$ cat src/rtl/mem_b.sv
// rtl/mem_b.sv - skewed per-lane shift-register FIFOs feeding the systolic array B columns
module mem_b #(
   parameter int BITS_AB = 8,
   parameter int DIM     = 8
) (
   input  logic                      clk,
   input  logic                      rst_n,
   input  logic                      en,
   input  logic signed [BITS_AB-1:0] Bin  [DIM-1:0],
   output logic signed [BITS_AB-1:0] Bout [DIM-1:0]
);

   // Lane i is DIM+i deep, so column i sees its operands i cycles after column 0.
   for (genvar i = 0; i < DIM; i++) begin : g_lane
      localparam int DEPTH = DIM + i;

      logic signed [BITS_AB-1:0] stage [DEPTH-1:0];

      always_ff @(posedge clk or negedge rst_n) begin
         if (!rst_n) begin
            for (int k = 0; k < DEPTH; k++) begin
               stage[k] <= '0;
            end
         end else if (en) begin
            stage[0] <= Bin[i];
            for (int k = 1; k < DEPTH; k++) begin
               stage[k] <= stage[k-1];
            end
         end
      end

      assign Bout[i] = stage[DEPTH-1];
   end

endmodule

$ cat config.mk
export PLATFORM = ihp-sg13g2
export DESIGN_NAME = mem_b
export DESIGN_NICKNAME = d
export VERILOG_FILES = /design/src/rtl/mem_b.sv
export SDC_FILE = /design/constraint.sdc
export NUM_CORES = 1
export LEC_CHECK = 0
export BUFFER_PORTS_ARGS = -buffer_cell sg13g2_buf_2
export CAP_MARGIN = 30
export CELL_PAD_IN_SITES_DETAIL_PLACEMENT = 0
export CELL_PAD_IN_SITES_GLOBAL_PLACEMENT = 2
export CORE_MARGIN = 20
export CORE_UTILIZATION = 40
export CTS_BUF_LIST = sg13g2_buf_8
export DETAILED_ROUTE_END_ITERATION = 12
export GPL_TIMING_DRIVEN = 0
export MAX_ROUTING_LAYER = Metal4
export PLACE_DENSITY = 0.79
export SKIP_CTS_REPAIR_TIMING = 1
export SLEW_MARGIN = 20
export SYNTH_ARGS = -nofsm -noshare
export SYNTH_HDL_FRONTEND = slang
export SYNTH_SLANG_ARGS = --single-unit
$ cat constraint.sdc
create_clock -name clk -period 0.8 [get_ports clk]
set_input_delay 0.04 -clock clk [delete_from_list [all_inputs] [get_ports clk]]
set_output_delay 0.04 -clock clk [all_outputs]
set_load 0.01 [all_outputs]
$ cat ihp-sg13g2_excerpts/config.mk
# From ihp-sg13g2/config.mk (excerpt)
# The design's config.mk overrides what is set with ?=.
export DONT_USE_CELLS += \
sg13g2_lgcp_1 \
sg13g2_sighold \
sg13g2_slgcp_1 \
sg13g2_dfrbp_2
export IO_PLACER_V ?= Metal2
export IO_PLACER_H ?= Metal3
export CORE_MARGIN ?= 17.5
export PLACE_DENSITY ?= 0.65
export MIN_ROUTING_LAYER    ?= Metal2
export MAX_ROUTING_LAYER    ?= Metal5
$ cat ihp-sg13g2_excerpts/tech.lef
# From ihp-sg13g2/lef/sg13g2_tech.lef (excerpt)
LAYER Metal2
  TYPE ROUTING ;
  DIRECTION VERTICAL ;
  PITCH 0.48 ;
  WIDTH 0.20 ;
END Metal2
LAYER Metal3
  TYPE ROUTING ;
  DIRECTION HORIZONTAL ;
  PITCH 0.42 ;
  WIDTH 0.20 ;
END Metal3
LAYER Metal4
  TYPE ROUTING ;
  DIRECTION VERTICAL ;
  PITCH 0.48 ;
  WIDTH 0.20 ;
END Metal4
LAYER Metal5
  TYPE ROUTING ;
  DIRECTION HORIZONTAL ;
  PITCH 0.42 ;
  WIDTH 0.20 ;
END Metal5
# From ihp-sg13g2/lef/sg13g2_stdcell.lef (excerpt)
SITE CoreSite
  CLASS CORE ;
  SIZE 0.48 BY 3.78 ;
END CoreSite
$ cat ihp-sg13g2_excerpts/setRC.tcl
# From ihp-sg13g2/setRC.tcl (excerpt)
# Resistance in kohm and capacitance in pF, per um of wire. Final timing uses extracted values instead.
set_layer_rc -layer Metal2 -resistance 2.53519E-03 -capacitance 1.69121E-04
set_layer_rc -layer Metal3 -resistance 1.54329E-03 -capacitance 1.82832E-04
set_layer_rc -layer Metal4 -resistance 6.31424E-04 -capacitance 1.66454E-04
set_layer_rc -layer Metal5 -resistance 6.84051E-04 -capacitance 8.57431E-05
set_wire_rc -signal -resistance 2.07259E-03 -capacitance 1.73072E-04
set_wire_rc -clock -resistance 2.48603E-03 -capacitance 1.44812E-04
$ cat ihp-sg13g2_excerpts/cells.lib
/* An excerpt, not the whole library; the values are those that the flow read. Cells: for some kinds
   of gate, the type with the most total area after synthesis (run 1). It also covers part of the
   worst setup path after synthesis (run 1). Some of that path's arcs have their delay table, with
   only the index points near the path's slews and loads. Of an arc's conditions, only those that
   set its delay on the path are kept. Everything else is left out. */
/* ihp-sg13g2/lib/sg13g2_stdcell_typ_1p20V_25C.lib */
library (sg13g2_stdcell_typ_1p20V_25C) {
  delay_model : table_lookup;
  capacitive_load_unit (1,pf);
  leakage_power_unit : "1pW";
  time_unit : "1ns";
  voltage_unit : "1V";
  input_threshold_pct_fall : 50;
  input_threshold_pct_rise : 50;
  nom_temperature : 25;
  nom_voltage : 1.2;
  output_threshold_pct_fall : 50;
  output_threshold_pct_rise : 50;
  slew_lower_threshold_pct_fall : 20;
  slew_lower_threshold_pct_rise : 20;
  slew_upper_threshold_pct_fall : 80;
  slew_upper_threshold_pct_rise : 80;
  operating_conditions (sg13g2_stdcell_typ_1p20V_25C) {
    process : 1;
    temperature : 25;
    voltage : 1.2;
  }
  lu_table_template (TIMING_DELAY_7x7ds1) {
    variable_1 : input_net_transition;
    variable_2 : total_output_net_capacitance;
  }
  cell (sg13g2_buf_16) {
    area : 45.36;
    pin (X) {
      direction : "output";
      function : "A";
      timing () {
        related_pin : "A";
        timing_sense : positive_unate;
        timing_type : combinational;
        cell_rise (TIMING_DELAY_7x7ds1) {
          index_1 ("0.0186, 0.0966");
          index_2 ("0.001, 0.3744");
          values ( \
            "0.0559696, 0.129942", \
            "0.09361, 0.168776" \
          );
        }
      }
    }
    pin (A) {
      direction : "input";
      capacitance : 0.0170499;
    }
  }
  cell (sg13g2_buf_8) {
    area : 23.5872;
    cell_leakage_power : 692.69;
    pin (X) {
      direction : "output";
      function : "A";
    }
    pin (A) {
      direction : "input";
      capacitance : 0.00856578;
    }
  }
  cell (sg13g2_dfrbpq_1) {
    area : 48.9888;
    cell_leakage_power : 510.516;
    pin (Q) {
      direction : "output";
      function : "IQ";
    }
    pin (CLK) {
      direction : "input";
      capacitance : 0.00276968;
    }
    pin (D) {
      direction : "input";
      capacitance : 0.00141962;
    }
    pin (RESET_B) {
      direction : "input";
      capacitance : 0.00508666;
    }
    ff (IQ,IQN) {
      clear : "RESET_B'";
      clocked_on : "CLK";
      next_state : "D";
    }
  }
  cell (sg13g2_mux2_1) {
    area : 18.144;
    cell_leakage_power : 246.339;
    pin (X) {
      direction : "output";
      function : "(!S*A0)+(S*A1)";
      timing () {
        related_pin : "S";
        timing_sense : negative_unate;
        timing_type : combinational;
        when : "(A0 * !A1)";
        cell_fall (TIMING_DELAY_7x7ds1) {
          index_1 ("0.0186, 0.0966");
          index_2 ("0.001, 0.0234, 0.039");
          values ( \
            "0.138607, 0.204684, 0.240811", \
            "0.171992, 0.237997, 0.274246" \
          );
        }
      }
    }
    pin (A0) {
      direction : "input";
      capacitance : 0.00278055;
    }
    pin (A1) {
      direction : "input";
      capacitance : 0.00288461;
    }
    pin (S) {
      direction : "input";
      capacitance : 0.00505031;
    }
  }
}
==> Cells and area after synthesis (run 1), for the excerpt's cell types <==
{ "synth_cell_usage": {"columns": ["cell", "n", "total_area_um2"], "rows": [
  ["dfrbpq_1", 736, 36055.8],
  ["mux2_1", 736, 13354.0],
  ["buf_8", 59, 1391.6],
  ["buf_16", 25, 1134.0],
  ["types not in the excerpt (1)", 64, 464.5],
  ["total", 1620, 52399.9]
]} }

==> Slew, load and delay along the worst setup path after synthesis (run 1) <==
No wires, ideal clock.
{ "synth_launch": {"path_type": "input -> register", "port_arrival_ns": 0.0400} }
{ "synth_path_arcs": {"columns": ["cell", "arc", "edge_in_out", "in_slew_ns", "fanout", "load_pF", "arc_delay_ns", "t_out_ns"], "rows": [
  ["buf_16", "A->X", "rise->rise", 0.0000, 7, 0.0696, 0.0605, 0.1005],
  ["buf_16", "A->X", "rise->rise", 0.0304, 8, 0.0956, 0.0804, 0.1810],
  ["buf_16", "A->X", "rise->rise", 0.0379, 8, 0.1387, 0.0927, 0.2736],
  ["buf_16", "A->X", "rise->rise", 0.0486, 10, 0.0510, 0.0804, 0.3540],
  ["mux2_1", "S->X", "rise->fall", 0.0279, 1, 0.0014, 0.1438, 0.4979]
]} }
{ "synth_capture": {"t_arrival_ns": 0.4979, "required_ns": 0.6783, "path_slack_ns": 0.1804} }

==> results list, run 1 <==
- The count of nets left with antenna violations once routing finished came out at 0.
- Combinational group share of total power: 12.4%
* Max clock buf depth: 3
* GRT Residual Overflow: 0
- The flow inserted 0 tap cells.
* Number of nets in the layout: 2,192
- Timing analysis after detailed placement gives a worst setup slack of -1.24 ns.
- CTS tree: done
- In this run, the clock network consumes 18.8% of the power.
* Reg2Reg Setup Slack: 0.27 ns
- The flow ran to the end, but the final reports show violations.
- Switch share: 16.1%
- The tightest min-delay check is of the in -> reg type.
* Minimum setup slack in the final design: -0.0539 ns
* Arrival time at the worst endpoint: 1.13 ns
* Synth Warn #: 1
* Upper clock frequency limit: 1170 MHz
- After detailed routing, the number of remaining DRC violations is 0.
* Final design instance area without fill: 59,800 um2
- Time the worst path needs with I/O delays and setup: 0.854 ns
- Dpl hpwl: 52.4 mm
- Overall fraction of global-route tracks in use: 8.05%
- Std-Cell Rows: 95
- Antenna violations before repair: 0
* Synth unique cells: 5
* Cells after Synth: 1,620
- Number of buffers added by the clock tree synthesis step: 110
* Worst r2r src: Bout[41]
- Area of the core region: 130,000 um2
- After synthesis, the most frequently instantiated cells are 736 x sg13g2_dfrbpq_1, 736 x sg13g2_mux2_1, 64 x sg13g2_buf_1.
- Root Driver: sg13g2_buf_8
* Mapped cell area: 52,400 um2
* CP Buf/Inv Count: 5
- Setup repair after global routing missed its margin: true
* Worst reg2reg path endpoint: Bout[41]
* Utilization after layout: 46.1%
- CTS clk-pin slew, worst paths: 0.03 ns
- Post-Place Cell Area: 55,000 um2
- Crit path max-delay family: buffers and inverters
- The first global-routing pass estimated 112 mm of wire.
* Type of destination of the critical path: flop
- Via count: 13,400
- Max Fanout on Critical Path: 8
- Predominant post-synthesis flop cell: sg13g2_dfrbpq_1
* Dominant cells by area after synthesis: sg13g2_dfrbpq_1 69%, sg13g2_mux2_1 25%, sg13g2_buf_8 2.7%
- Across the whole layout, storage elements account for 36,100 um2.
- Summed over all nets, the switching power comes to 16,400 uW.
* CP most frequent cell: sg13g2_buf_8
- Entering global routing, the biggest net connects 17 pins.
* Via count of the first global-routing pass: 15,600
* Insertion delay to the later sink of the worst-skew pair: 0.41 ns
- Post-layout power: 102,000 uW
- In this run, synthesis produced a sequential element count of 736.
- Of the available clock period, the critical path in the final layout requires 107%.
- Counting cells, the worst reg-to-reg path comes to 3.
- In the final layout, the multi-input gates occupy 13,400 um2.
- Highest cell delay on the worst timing path: 0.41 ns
* Sequential cell area fraction in the yosys report: 68.8%
- Slew HR: 86.6%
* Post-Route WL: 72.0 mm
* IO buf count: 129
* 1st-iter DRT viols: 393
- The worst hold path begins at en.
- The first detailed-routing pass took 4 iterations.
- Proportion of layout cells with a drive suffix above 1: 19.7%
* Required time reported for the critical path endpoint: 1.07 ns
- The worst setup path is launched from an input pin.
- Routability-driven placement finished with a final weighted congestion of 0.605.
- After detailed routing, the average wire length per cell comes to 33.8 um.
* Die height: 402 um
- Worst VDD drop: 14,300 uV
- The count of final max-slew check failures came to 0.
* Final-report setup violation count: 8
- Sinks on Clock Net: 736
- The critical path is of the in -> reg type.
- Net count after synthesis: 1,687
* Pwr dens: 1710 nW/um2
- The die is 402 um wide.
- 131 I/O pins were placed.
- Synth area leader: sg13g2_dfrbpq_1
* Max Cap Viol: 0
- The number of max-fanout violations in the final report is 1.
- Across all hold checks on the routed design, the worst slack comes to 0.0499 ns.
- Number of H-tree branching levels: 4
- Final Hold Fails: 0
* Area share of the largest cell type after synthesis: 68.8%
* Die area: 162,000 um2
- Slew @ Worst Pin: 0.337 ns
- Internal power comes to 85,600 uW.
- Relative to the synthesized area, the layout overhead comes to 14.1%.
- Per-instance average area after synthesis: 32.3 um2
- Violations in the final reports: fanout limit, setup timing
- Summed over all cells, the static leakage comes to 4.92 uW.
- Slowest CP cell: sg13g2_dlygate4sd3_1
- Counting the fill cells in the layout gives 6,858.
- Using the TritonRoute via totals, the vias-per-cell ratio works out to 6.30.
- Hold EP: g_lane[6].stage[87]
- 0 antenna diodes ended up in the layout.
- Critical path, cell by cell: buf_16 > buf_8 > dlygate4sd3_1 > buf_8 > buf_1 > mux2_1
* Cell depth of the worst hold path: 4
- Starting density of the core: 40.4%
* Post-route clock skew: 0.0233 ns
- Flop pwr share: 68.8%
[power by group through the flow]
stage               Combinational (uW)  Clock [uW]  Sequential [uW]
floorplan                         8520           0            68600
global placement                 10900           0            71600
detailed placement               11400           0            70300
CTS                              11500       19700            69900
global route                     13800       21000            71300
finish                           12700       19200            70200
[layout by cell type, fill, tap and decap left out]
cell type,instances
sg13g2_mux2_1,736
sg13g2_dfrbpq_1,690
sg13g2_buf_8,215
sg13g2_buf_1,199
sg13g2_buf_2,125
sg13g2_dlygate4sd3_1,83
sg13g2_dfrbpq_2,46
sg13g2_buf_16,25
sg13g2_buf_4,8
sg13g2_inv_1,5
[sequential cells by signal (all words and copies together), names as in the netlist]
register	cells
g_lane.stage	672
Bout	64
[stage by stage]
stage | std cells | setup TNS, ns
floorplan | 1620 | 0
global placement | 1749 | -5735.32
detailed placement | 1952 | -597.08
CTS | 2071 | -189.74
global route | 2132 | -1.76
finish | 2132 | -0.377
[per-layer routing]
metal   share of wire, %  wire [um]  global-route usage, %
Metal2                55      39500                   14.0
Metal3                45      32400                   9.72
Metal4             0.032         23                      0
Metal5                 0          0                      -
[worst min-delay path, delay by kind of cell]
family   cells  cell delay [ns]
buf+inv      3             0.24
mux          1             0.08
[cell families (layout without fill, tap and decap cells)]
logic type / Yosys count / after routing / share of synthesized area [%]
buf+inv: 148 / 660 / 5.71
flops: 736 / 736 / 68.8
mux: 736 / 736 / 25.5
[how the worst max path moves through the flow]
stage               cells after the start  slack [ns]  startpoint                   to
floorplan                               5        0.18          en              Bout[0]
global placement                        1       -8.21       rst_n             Bout[52]
detailed placement                      8       -1.24       rst_n  g_lane[2].stage[36]
CTS                                     8       -0.79       rst_n  g_lane[2].stage[36]
global route                            2       -0.12    Bout[51]             Bout[51]
finish                                  6       -0.05          en  g_lane[5].stage[89]
[cell type report]
class / count / area share, %
plain buffers: 85 / 4.24
flip-flops and latches: 736 / 60.5
clock inverters: 5 / 0.0455
clock buffers: 114 / 4.50
multi-input cells: 736 / 22.3
repair buffers: 456 / 8.42
No activity file was read; power rests on OpenSTA's default activity.
==> run 2, diff against run 1 <==
BUFFER_PORTS_ARGS = -buffer_cell sg13g2_buf_4   (was -buffer_cell sg13g2_buf_2)
==> results list, run 2 (same netlist as run 1, synthesis figures left out) <==
- Post-placement worst setup slack: -0.851 ns
* Starting density of the core: 40.4%
- Pin count of the biggest net entering global routing: 17
- Number of flip-flops under the largest register name: 672
- In this run the power density over the cells is 1680 nW/um2.
- Slew @ Worst Pin: 0.359 ns
- Slowest CP cell: sg13g2_dlygate4sd3_1
- The first global-routing pass estimated 111 mm of wire.
- Critical path, cell by cell: buf_16 > buf_8 > dlygate4sd3_1 > buf_8 > buf_1 > mux2_1
- Post-layout power: 103,000 uW
* Result of the run: finished with violations
- Routed wire length on Metal4: 86 um
* Register with the most flip-flops: g_lane.stage
- The total overflow left after global routing is 0.
* Upper clock frequency limit: 899 MHz
* IO Count: 131
- Subtracting the final worst setup slack from the clock period gives 1.11 ns.
- Leakage dissipation: 4.86 uW
- Of the total power, registers draw 68.2%.
- Metal3 wire len: 32.8 mm
- Row generation in the floorplan step produced 95 rows.
- Drt first pass iters: 4
- Switch share: 16.1%
- The clock net in this run drives a total of 736 sinks.
* Leading cell types in the layout, fill and taps excluded: 736 x sg13g2_mux2_1, 674 x sg13g2_dfrbpq_1, 234 x sg13g2_buf_8
- Number of H-tree branching levels: 4
* Setup repair after global routing missed its margin: true
- Die area: 162,000 um2
- Input and output buffers added on the ports amount to 129.
- Number of nets in the layout: 2,259
- After detailed routing, the average wire length per cell comes to 33.4 um.
- Gp weighted congestion: 0.605
- Root Driver: sg13g2_buf_8
* Via count: 13,700
- Highest cell delay on the worst timing path: 0.60 ns
- Data on the critical path is required at its endpoint by 1.10 ns.
* Final number of max-transition violations: 0
- Of all nets on the critical path, the largest fanout is 8.
* Layout Cells excl Fill: 2,196
- CTS clk-pin slew, worst paths: 0.03 ns
- By instance count, the cell type seen most on the critical path is sg13g2_buf_8.
- Crit path max-delay family: buffers and inverters
- Insertion delay to the later sink of the worst-skew pair: 0.42 ns
- Die height: 402 um
* Number of max-fanout violations in the final report: 1
- After detailed routing, the total wire length is 73.3 mm.
- Die width: 402 um
- Slew HR: 85.7%
- TritonCTS built the clock tree.
- STA classifies the critical path startpoint as an input pin.
* Class of the most critical setup path: in -> reg
- The detailed router finished its first iteration with 409 violations.
- Class of the most critical hold timing path: in -> reg
- Net switching power: 16,600 uW
* Post-route clock skew: 0.0534 ns
* Most common cell after layout, fill and taps aside: sg13g2_mux2_1
- Power Internal: 86,500 uW
- Placed Cells: 1,949
* Arrival time at the worst endpoint: 1.41 ns
- Of the total power, the clock network draws 18.5%.
- Summed over all nets, the half-perimeter wirelength after detailed placement is 52.5 mm.
- # Taps: 0
* DRC violation count after routing: 0
- The repair_antennas step left the layout with diodes totalling 0.
* Proportion of layout cells with a drive suffix above 1: 19.3%
* Final-report setup violation count: 165
- Violations in the final reports: fanout limit, setup timing
* CP Buf/Inv Count: 5
- Summed over all failing endpoints, the final setup total negative slack is -24.68 ns.
* Type of destination of the critical path: flop
- The clock passes through at most 3 buffers.
- Vias per cell: 6.25
- Via count of the first global-routing pass: 15,500
- Once routing completed, OpenROAD measured the worst setup slack at -0.313 ns.
- Max-cap violations in this run came to 0.
- From synthesis to final layout, the design area changed by 17.2%.
- Worst VDD drop: 14,500 uV
- The number of antenna violations at the first check in global routing is 0.
- Buffers inserted during clock tree synthesis total 110.
- The number of failing hold endpoints at the final stage was 0.
* Combinational group share of total power: 13.2%
- Number of antenna-violating nets in the routed design: 0
* Ratio of final minimum period to clock period: 139%
- In this run the standard cell core region covers 130,000 um2.
* Wire length on Metal2: 40.4 mm
- Global routing used 8.04% of the available tracks across all layers.
## run 2: power groups by stage
stage / Combinational [uW] / Sequential [uW] / Clock, uW
after floorplan: 8520 / 68600 / 0
after global placement: 11700 / 71000 / 0
after detailed placement: 12200 / 70300 / 0
after CTS: 12300 / 69900 / 19600
after global routing: 14800 / 71400 / 21000
final: 13700 / 70300 / 19100
## run 2: routing by layer
metal	track usage, %	part of all wire, %
Metal5	-	0
Metal4	0	0.12
Metal3	9.70	45
Metal2	14.0	55
## run 2: metrics by stage
step	cell area (um2)	utilization (%)	hold slack, ns
4_1_cts	58400	45.0	-0.236
2_1_floorplan	52400	-	0.137
3_5_place_dp	55700	42.9	0.235
3_3_place_gp	54300	41.8	0.236
6_report	61400	47.3	0.0625
5_1_grt	61400	47.3	0.000602
## run 2: cell type report
cell class                      count  area, um2
Multi-Input combinational cell    736      13400
Sequential cell                   736      36200
Fill cell                        6729      68400
Timing Repair Buffer              524       6660
Clock buffer                      113       2670
Clock inverter                      3       23.6
Buffer                             84       2530
## run 2: final timing paths
kind	from	endpoint	slack, ns	cells after the start
setup reg to reg	g_lane[1].stage[4]	g_lane[1].stage[4]	0.01	2
min in group asynchronous	rst_n	g_lane[7].stage[62]	0.22	3
hold / removal	en	g_lane[4].stage[71]	0.06	4
hold reg to reg	g_lane[6].stage[37]	g_lane[6].stage[45]	0.26	1
setup / recovery	en	g_lane[7].stage[110]	-0.31	6
max in group asynchronous	rst_n	g_lane[6].stage[70]	-0.10	6
## run 2: tightest hold or removal path, stage by stage
cell and delay (ns):
sg13g2_buf_16 0.07, sg13g2_buf_16 0.09, sg13g2_buf_8 0.08, sg13g2_mux2_1 0.08
